`src/rtl/hilbert_spec_framer_if.sv`:
```
// hilbert_spec_framer_if
//   Bundles the spectrum stream coming out of the forward FFT and the framed
//   stream going to the inverse FFT.
//   Signals:
//     ED      upstream enable; the input side acts only when ED=1
//     RDY_I   high on the ED cycle carrying bin k=0
//     DIR/DII input real/imag, signed, IN_BITS wide
//     ED_O    downstream enable; the output side acts only when ED_O=1
//     START_O high while the registered output is bin 0 of a frame
//     VAL_O   registered output sample valid
//     DOR/DOI output real/imag, signed, IN_BITS+1 wide
//     OVF     sticky flag: a whole frame was dropped because both banks were full
//   Modports: slave = the framer itself, master = whoever drives the input
//   side and consumes the output side.
interface hilbert_spec_framer_if #(
  parameter int IN_BITS = 36
);
  localparam int OUT_BITS = IN_BITS + 1;

  logic                       ED;
  logic                       RDY_I;
  logic signed [IN_BITS-1:0]  DIR;
  logic signed [IN_BITS-1:0]  DII;
  logic                       ED_O;
  logic                       START_O;
  logic                       VAL_O;
  logic signed [OUT_BITS-1:0] DOR;
  logic signed [OUT_BITS-1:0] DOI;
  logic                       OVF;

  modport slave (
    input  ED, RDY_I, DIR, DII, ED_O,
    output START_O, VAL_O, DOR, DOI, OVF
  );

  modport master (
    output ED, RDY_I, DIR, DII, ED_O,
    input  START_O, VAL_O, DOR, DOI, OVF
  );
endinterface

```
`src/rtl/hilbert_spec_framer.sv`:
```
// hilbert_spec_framer
//   Receiving end of the fft16 output stream in the Hilbert path. Each
//   16-bin spectrum (natural order) is masked to its analytic-signal form
//   while being written into one of two ping-pong banks, then replayed as a
//   START-framed stream towards the inverse FFT, which runs on ED_O.
//   Ports:
//     CLK  clock, all logic on the rising edge
//     RST  synchronous, active-high reset
//     bus  hilbert_spec_framer_if.slave (ED/RDY_I/DIR/DII in,
//          ED_O in, START_O/VAL_O/DOR/DOI/OVF out)
//   Parameters:
//     IN_BITS  width of each input real/imag sample
//     MASK_EN  1 = apply the Hilbert mask, 0 = sign-extend only
module hilbert_spec_framer #(
  parameter int IN_BITS = 36,
  parameter bit MASK_EN = 1'b1
) (
  input  logic                 CLK,
  input  logic                 RST,
  hilbert_spec_framer_if.slave bus
);
  localparam int OUT_BITS  = IN_BITS + 1;
  localparam int WORD_BITS = 2 * OUT_BITS;

  typedef enum logic [1:0] {W_IDLE, W_FILL, W_DROP} w_state_t;
  typedef enum logic       {R_IDLE, R_PLAY}         r_state_t;

  w_state_t w_state_reg, w_state_next;
  r_state_t r_state_reg, r_state_next;
  logic [3:0] wcnt_reg, wcnt_next;
  logic [3:0] rcnt_reg, rcnt_next;
  logic       wbank_reg, wbank_next;
  logic       rbank_reg, rbank_next;
  logic [1:0] full_reg, full_next;
  logic       ovf_reg, ovf_next;

  // write-side controls
  logic       we;
  logic [3:0] waddr;
  logic       set_full;
  logic [OUT_BITS-1:0] wr_re, wr_im;

  // read-side controls
  logic       rd_load;
  logic       rd_zero;
  logic [3:0] raddr;
  logic       start_next;
  logic       clr_full;

  // two banks of 16 words; bank select is the address MSB
  logic [WORD_BITS-1:0] mem [0:31];

  // Analytic-signal mask: keep DC and Nyquist, double positive
  // frequencies, zero negative frequencies. Doubling is a plain shift
  // because the output is one bit wider than the input.
  function automatic logic [OUT_BITS-1:0] mask_bin(
    input logic [3:0]         k,
    input logic [IN_BITS-1:0] x
  );
    logic [OUT_BITS-1:0] res;
    res = {x[IN_BITS-1], x};
    if (MASK_EN) begin
      if (k == 4'd0 || k == 4'd8) begin
        res = {x[IN_BITS-1], x};
      end else if (k < 4'd8) begin
        res = {x, 1'b0};
      end else begin
        res = '0;
      end
    end
    return res;
  endfunction

  assign wr_re = mask_bin(waddr, bus.DIR);
  assign wr_im = mask_bin(waddr, bus.DII);

  // ---------------- write FSM ----------------
  always_comb begin
    w_state_next = w_state_reg;
    wcnt_next    = wcnt_reg;
    wbank_next   = wbank_reg;
    ovf_next     = ovf_reg;
    we           = 1'b0;
    waddr        = wcnt_reg;
    set_full     = 1'b0;
    if (bus.ED) begin
      if (bus.RDY_I) begin
        // bin 0 from any state: a frame in progress is abandoned and the
        // current bank is reused, so no separate restart path is needed
        waddr     = 4'd0;
        wcnt_next = 4'd1;
        if (full_reg[wbank_reg]) begin
          ovf_next     = 1'b1;
          w_state_next = W_DROP;
        end else begin
          we           = 1'b1;
          w_state_next = W_FILL;
        end
      end else begin
        case (w_state_reg)
          W_FILL: begin
            we        = 1'b1;
            wcnt_next = wcnt_reg + 4'd1;
            if (wcnt_reg == 4'd15) begin
              set_full     = 1'b1;
              wbank_next   = ~wbank_reg;
              w_state_next = W_IDLE;
            end
          end
          W_DROP: begin
            wcnt_next = wcnt_reg + 4'd1;
            if (wcnt_reg == 4'd15) begin
              w_state_next = W_IDLE;
            end
          end
          default: begin
          end
        endcase
      end
    end
  end

  // ---------------- read FSM ----------------
  always_comb begin
    r_state_next = r_state_reg;
    rcnt_next    = rcnt_reg;
    rbank_next   = rbank_reg;
    rd_load      = 1'b0;
    rd_zero      = 1'b0;
    raddr        = rcnt_reg;
    start_next   = 1'b0;
    clr_full     = 1'b0;
    if (bus.ED_O) begin
      case (r_state_reg)
        R_IDLE: begin
          if (full_reg[rbank_reg]) begin
            rd_load      = 1'b1;
            raddr        = 4'd0;
            start_next   = 1'b1;
            rcnt_next    = 4'd1;
            r_state_next = R_PLAY;
          end else begin
            rd_zero = 1'b1;
          end
        end
        default: begin
          rd_load   = 1'b1;
          rcnt_next = rcnt_reg + 4'd1;
          if (rcnt_reg == 4'd15) begin
            clr_full     = 1'b1;
            rbank_next   = ~rbank_reg;
            r_state_next = R_IDLE;
          end
        end
      endcase
    end
  end

  // Per-bank full flags. Writer and reader never target the same bank in
  // one cycle (writing needs empty, reading needs full), so set and clear
  // cannot collide; each flag change becomes visible the next cycle.
  for (genvar gi = 0; gi < 2; gi++) begin : g_full
    assign full_next[gi] = (set_full && wbank_reg == 1'(gi)) ? 1'b1 :
                           (clr_full && rbank_reg == 1'(gi)) ? 1'b0 :
                           full_reg[gi];
  end

  // ---------------- state registers ----------------
  always_ff @(posedge CLK) begin
    if (RST) begin
      w_state_reg <= W_IDLE;
      r_state_reg <= R_IDLE;
      wcnt_reg    <= 4'd0;
      rcnt_reg    <= 4'd0;
      wbank_reg   <= 1'b0;
      rbank_reg   <= 1'b0;
      full_reg    <= 2'b00;
      ovf_reg     <= 1'b0;
    end else begin
      w_state_reg <= w_state_next;
      r_state_reg <= r_state_next;
      wcnt_reg    <= wcnt_next;
      rcnt_reg    <= rcnt_next;
      wbank_reg   <= wbank_next;
      rbank_reg   <= rbank_next;
      full_reg    <= full_next;
      ovf_reg     <= ovf_next;
    end
  end

  // sample store, no reset: contents are only trusted behind a full flag
  always_ff @(posedge CLK) begin
    if (we) begin
      mem[{wbank_reg, waddr}] <= {wr_re, wr_im};
    end
  end

  // output register doubles as the registered RAM read
  always_ff @(posedge CLK) begin
    if (RST) begin
      bus.START_O <= 1'b0;
      bus.VAL_O   <= 1'b0;
      bus.DOR     <= '0;
      bus.DOI     <= '0;
    end else if (rd_load) begin
      {bus.DOR, bus.DOI} <= mem[{rbank_reg, raddr}];
      bus.START_O        <= start_next;
      bus.VAL_O          <= 1'b1;
    end else if (rd_zero) begin
      bus.START_O <= 1'b0;
      bus.VAL_O   <= 1'b0;
      bus.DOR     <= '0;
      bus.DOI     <= '0;
    end
  end

  assign bus.OVF = ovf_reg;
endmodule

```
`src/flat_wrapper.sv`:
```
// flat-port wrapper written by rule: the top's interface ports become plain ports
module hilbert_spec_framer_flat 
#(
  parameter int IN_BITS = 36,
  parameter bit MASK_EN = 1'b1
)
  (CLK, RST, bus_ED, bus_RDY_I, bus_DIR, bus_DII, bus_ED_O, bus_START_O, bus_VAL_O, bus_DOR, bus_DOI, bus_OVF);
  hilbert_spec_framer_if #(.IN_BITS(IN_BITS)) bus_i ();
  input  logic CLK;
  input  logic RST;
  input wire logic [$bits(bus_i.ED)-1:0] bus_ED;
  input wire logic [$bits(bus_i.RDY_I)-1:0] bus_RDY_I;
  input wire logic [$bits(bus_i.DIR)-1:0] bus_DIR;
  input wire logic [$bits(bus_i.DII)-1:0] bus_DII;
  input wire logic [$bits(bus_i.ED_O)-1:0] bus_ED_O;
  output wire logic [$bits(bus_i.START_O)-1:0] bus_START_O;
  output wire logic [$bits(bus_i.VAL_O)-1:0] bus_VAL_O;
  output wire logic [$bits(bus_i.DOR)-1:0] bus_DOR;
  output wire logic [$bits(bus_i.DOI)-1:0] bus_DOI;
  output wire logic [$bits(bus_i.OVF)-1:0] bus_OVF;
  assign bus_i.ED = bus_ED;
  assign bus_i.RDY_I = bus_RDY_I;
  assign bus_i.DIR = bus_DIR;
  assign bus_i.DII = bus_DII;
  assign bus_i.ED_O = bus_ED_O;
  assign bus_START_O = bus_i.START_O;
  assign bus_VAL_O = bus_i.VAL_O;
  assign bus_DOR = bus_i.DOR;
  assign bus_DOI = bus_i.DOI;
  assign bus_OVF = bus_i.OVF;
  hilbert_spec_framer #(.IN_BITS(IN_BITS), .MASK_EN(MASK_EN)) u_core (.CLK(CLK), .RST(RST), .bus(bus_i));
endmodule
```
`config.mk`:
```
export PLATFORM = ihp-sg13g2
export DESIGN_NAME = hilbert_spec_framer_flat
export DESIGN_NICKNAME = d
export VERILOG_FILES = /design/src/rtl/hilbert_spec_framer_if.sv /design/src/rtl/hilbert_spec_framer.sv /design/src/flat_wrapper.sv
export SDC_FILE = /design/constraint.sdc
export NUM_CORES = 2
export LEC_CHECK = 0
export BUFFER_PORTS_ARGS = -buffer_cell sg13g2_buf_4
export CAP_MARGIN = 40
export CORE_UTILIZATION = 35
export DETAILED_ROUTE_END_ITERATION = 8
export HOLD_SLACK_MARGIN = 0.02
export PLACE_DENSITY = 0.56
export SLEW_MARGIN = 20
export SYNTH_ARGS = -nofsm -noshare
export SYNTH_HDL_FRONTEND = slang
export SYNTH_SLANG_ARGS = --single-unit
export TNS_END_PERCENT = 100
```
`constraint.sdc`:
```
create_clock -name CLK -period 1.9 [get_ports CLK]
set_input_delay 0.19 -clock CLK [delete_from_list [all_inputs] [get_ports CLK]]
set_output_delay 0.19 -clock CLK [all_outputs]
set_load 0.02 [all_outputs]
```
Word level (Yosys, flattened, before mapping)
Memory sizes are Yosys's and may differ from the RTL's.
Cells that the tools add are included.
{ "totals": {"output_inout_bits": 77, "memories": 1, "mem_bits_rw": 2368, "elab_cells": 100, "inputBits": 77, "regBits": 92} }
{ "memory_table": {"columns": ["memory", "words", "word_bits", "read_ports", "rd_clocked_by_memory_dff", "write_ports", "line_no", "source"], "rows": [
  ["u_core.mem", 32, 74, 1, 0, 1, "hilbert_spec_framer.sv:51", "logic [WORD_BITS-1:0] mem [0:31];"]
]} }
{ "classes": {"n_eq_ne": 5, "bitwise_logic": 3, "magnitude_cmp": 3, "mux": 54, "n_addsub": 2, "reduce_logical": 19} }
{ "op_table": {"columns": ["op", "n"], "rows": [
  ["$mux W37", 7],
  ["$mux W4", 9],
  ["$mux W1", 34],
  ["$eq A4 B4 Y1 const B", 3],
  ["$reduce_bool A2 Y1", 6],
  ["$reduce_and A3 Y1", 3],
  ["$add A4 B1 Y4 const B", 2],
  ["$mux W2", 4],
  ["$logic_and A1 B1 Y1", 4],
  ["$logic_not A4 Y1", 1],
  ["$lt A1 B2 Y1 const B", 2],
  ["$lt A4 B4 Y1 const B", 1],
  ["$reduce_and A2 Y1", 2],
  ["$reduce_and A4 Y1", 1],
  ["$not A1 Y1", 3],
  ["$eq A2 B1 Y1 const B", 1],
  ["$eq A2 B2 Y1 const B", 1],
  ["$reduce_or A2 Y1", 1],
  ["$logic_or A1 B1 Y1", 1]
]} }

Depth between registers and ports, before layout
{ "logic_depth": {"word_depth": 7, "mapped_depth": 14, "ltp_nobuf": 6} }

Worst setup path after synthesis
OpenSTA, ideal clock, no wires.
{ "synth_timing": {"path_kind": "register -> register", "from": "reg u_core.rbank_reg", "to": "reg, netlist name u_core.bus.DOI[19]", "required_time_ps": 1762, "synth_period_minus_slack_ps": 1392, "setup_slack_ps": 508, "path_buffers": 5, "path_stages_with_launch": 11, "setup_time_ps": 138, "t_arrival_ps": 1254, "path_cell_list": "dfrbpq_1 buf_8 mux2_2 buf_8 buf_16 a21oi_1 buf_8 buf_8 a221oi_1 or4_1 a221oi_1"} }
{ "synth_via": {"elab_chain_len": 7, "elab_cells_between_ends": 14, "cone_classes": "12 x mux; 1 x reduce/logical; 1 x memory"} }
{ "synth_rtl": {"columns": ["item", "line_no", "source"], "rows": [
  ["from (decl)", "hilbert_spec_framer.sv:33", "logic rbank_reg, rbank_next;"],
  ["from (signal assigned)", "hilbert_spec_framer.sv:185", "rbank_reg <= rbank_next;"],
  ["$mux W1 (not written as such) (2 in series)", "hilbert_spec_framer.sv:136", "if (full_reg[rbank_reg]) begin"],
  ["$mux W4", "hilbert_spec_framer.sv:136", null],
  ["$mux W4", "hilbert_spec_framer.sv:134", "case (r_state_reg)"],
  ["$mux W4", "hilbert_spec_framer.sv:133", "if (bus.ED_O) begin"],
  ["$mem_v2 Z32 W74", null, null],
  ["$mux W37", "hilbert_spec_framer.sv:205", "end else if (rd_load) begin"]
]} }
Parallel ways exist; a longest one is shown, timed or not. The select of a mux whose other input is x is not followed.
A chain may end at the register's enable or synchronous reset.

Worst setup path in the final report
{ "layout_timing": {"from": "in bus_ED_O", "to": "reg, netlist name u_core.bus.DOI[24]"} }
{ "layout_via": {"elab_chain_len": 3, "elab_cells_between_ends": 6, "cone_classes": "4 x mux; 1 x reduce/logical; 1 x memory"} }
{ "layout_rtl": {"columns": ["item", "line_no", "source"], "rows": [
  ["from (decl)", "flat_wrapper.sv:15", "input wire logic [$bits(bus_i.ED_O)-1:0] bus_ED_O;"],
  ["$mux W4", "hilbert_spec_framer.sv:133", null],
  ["$mem_v2 Z32 W74", null, null],
  ["$mux W37", "hilbert_spec_framer.sv:205", null]
]} }
Parallel ways exist; a longest one is shown, timed or not.

==> key figures <==
Worst setup path
  • CP bufs+invs: 6
  • Crit-path cells: dlygate4sd3_1, buf_4, buf_1, nor2b_1, o21ai_1, buf_2, buf_1, buf_2, nand2b_1, a221oi_1, a221oi_1, a221oi_1
  • Most used cell, CP: a221oi_1
  • Crit path max fanout: 8
  • CP peak stage delay: 0.37 ns
  • CP Capture Type: register
  • CP Class: in -> reg
  • Worst setup SP type: input port
  • Slowest library cell on the worst path: dlygate4sd3_1
  • Crit path arrival time: 2.26 ns
  • Top delay family on crit path: buffers and inverters
  • Worst Path Required: 2.21 ns

STA
  • Final Critical Period: 1.95 ns
  • Final Hold Viols: 0
  • Fin. max-slew vios: 0
  • Clk_skew: 0.0265 ns
  • Actual slew at the worst max-slew pin: 0.484 ns
  • Tcrit/Tclk final: 102%
  • Highest Clock Rate: 0.514 GHz
  • Pins over their fanout limit: 1
  • Final Setup Violations: 5
  • Relative slew slack: 80.7%
  • Final WS setup: -0.0451 ns
  • RSZ-0062 raised after global routing: yes
  • TNS Setup: -0.112 ns

Synthesis
  • Synth area leaders: dfrbpq_1, o21ai_1, buf_8
  • Ys flop type: dfrbpq_1
  • Register area share after synthesis: 56.1%
  • Mapped Area: 215,000 sq um
  • Yosys warnings: 1
  • Share of Yosys cell area claimed by the top area cell type: 56.1%
  • Most instantiated library cell after synthesis: dfrbpq_1
  • Number of library cell types mapped by synthesis: 41
  • Dominant cell type by area after synthesis: dfrbpq_1
  • Syn_area_per_cell: 19.5 sq um
  • Synth cell count leaders: dfrbpq_1, o21ai_1, nand2_1, and2_1, a21oi_1
  • Post-Syn Instances: 11,000
  • Synth Register Bits: 2,460

Die
  • I/O pin cnt: 154
  • Starting density of the core: 35.2%
  • Core area: 610,000 sq um
  • Die footprint: 669,000 sq um
  • N_taps: 0
  • Std-Cell Rows: 206
  • Die Ht: 818 um
  • Chip width: 818 um

Final layout
  • Largest registers: u_core.mem (2368), u_core.bus.DOI (37), u_core.bus.DOR (37)
  • Max reg flops: 2,368
  • Reg with most FFs: u_core.mem
  • Layout cell share with drive strength beyond 1: 11.5%
  • Layout Nets: 15,000
  • Layout Cells excl Fill: 15,000
  • Area Growth Syn to Fin: 19.8%
  • Utilization after layout: 42.2%

Route
  • Metal3 Wirelength: 265 mm
  • Metal2 WL: 260 mm
  • Via count: 88,400
  • Residual DRC: 0
  • Post-route ant nets: 0
  • Vias per inst: 5.91
  • Metal4 WL: 21.2 mm
  • Drt initial violations: 5,335
  • First-pass iteration count of the detailed router: 5
  • Max layer used: Metal5
  • WL per Instance: 36.5 um
  • DRT Wirelength: 547 mm

Power
  • Pwr Density: 479 nW/um^2
  • Pleak: 23,700 nW
  • Maximum VDD drop: 18.0 mV

Placed design
  • RePlAce Congestion: 0.499
  • Placed insts: 14,500
  • Post-DP HPWL: 437 mm
  • Buffers on Ports: 153

CTS
  • Clk buf depth: 4
  • H-tree Lvls: 6
  • Clock transition at path regs: 0.02 ns
  • CTS Sinks: 2,460
  • CTS tree: done
  • Clock Tree Root: buf_16
  • Clock latency on the worst-skew pair: 0.47 ns
  • Num CTS Buffers: 381

Global routing
  • Initial antenna violation count: 17
  • Largest net degree at the start of global routing: 9
  • Global-route wire length before repair: 763 mm
  • Number of global-route vias before repair: 90,000
  • Total GRT Usage: 10.2%
  • Total gr overflow: 0

Status
  • Violated checks: fanout limit, setup timing
  • Status: finished, violations left

Flow run
  • Max cap viols: 0

Worst hold path
  • Hold Crit Class: in -> reg
[per-stage QoR]
stage          power [mW]  worst slack [ns]  instance area, sq um  hold WS, ns
5_1_grt               126           -0.0486                257000       0.0273
3_5_place_dp         77.2            -0.168                238000        0.261
6_report              123           -0.0451                257000        0.129
2_1_floorplan        75.4             0.508                233000        0.248
4_1_cts               123          -0.00304                256000       0.0208
3_3_place_gp         77.2            -0.172                238000        0.258
[worst min-delay path, stage by stage]
cell     delay [ns]
buf_4          0.06
a21oi_2        0.10
buf_16         0.10
a21oi_1        0.07
[layout by cell type, fill, tap and decap left out, types with 24 or more instances in the layout]
master and count:
and4_1 27, nand2_1 1230, nand2b_1 179, and2_1 1087
or2_1 54, nor3_1 66, a22oi_1 206, tiehi 2460
nor2_1 677, a21o_1 74, buf_2 408, inv_1 253
mux2_1 356, nor2_2 25, and3_1 76, mux4_1 142
o21ai_1 1383, buf_4 479, buf_16 408, buf_1 976
dfrbpq_1 2458, nand3_1 124, a21oi_2 24, a221oi_1 365
a21oi_1 902, dlygate4sd3_1 57, buf_8 332
[path summary, 6_finish.rpt]
kind / start / endpoint / slack [ns] / cells past startpoint
worst min register to register: u_core.mem[26][51] / u_core.mem[26][51] / 0.27 / 1
worst max register to register: u_core.rbank_reg / u_core.bus.DOI[10] / 0.04 / 10
worst max-delay path: bus_ED_O / u_core.bus.DOI[24] / -0.05 / 12
worst min-delay path: bus_DIR[28] / u_core.mem[1][65] / 0.13 / 4
[layout make-up]
class / instances / area (sq um)
fillers: 36200 / 352000
flip-flops and latches: 2460 / 121000
multi-input cells: 7132 / 72300
repair buffers: 2267 / 27200
tie cells: 2460 / 17900
clock buffers: 393 / 17800
inverters: 254 / 1390
diodes: 9 / 49.0
clock inverters: 1 / 10.9
[logic make-up after synthesis]
family          Yosys count  share of synthesized area, %
compound gates         2957                          13.7
xor+xnor                  5                        0.0338
buf+inv                1406                          10.2
flops                  2460                          56.1
mux                     499                          5.54
other cells               1                       0.00338
simple gates           3671                          14.3
[metal layers]
metal,vias up,track usage (%)
Metal1,45300,-
Metal2,40900,22.3
Metal3,2167,18.2
Metal4,67,0.442
Metal5,-,0.0813
[power breakdown]
part / switching, mW / internal (mW) / total [mW]
clock network: 16.3 / 30.1 / 46.4
logic: 2.76 / 1.96 / 4.73
registers: 0.532 / 71.6 / 72.1
[timing repair]
action                     in CTS  in global routing
pin swaps                       5                 24
hold endpoints to repair      245                 19
setup buffers                   5                 13
cloned                          0                  0
gates resized for setup        14                100
setup endpoints to repair      44                235
hold buffers                   51                  6
(Power assumes the default switching activity.)
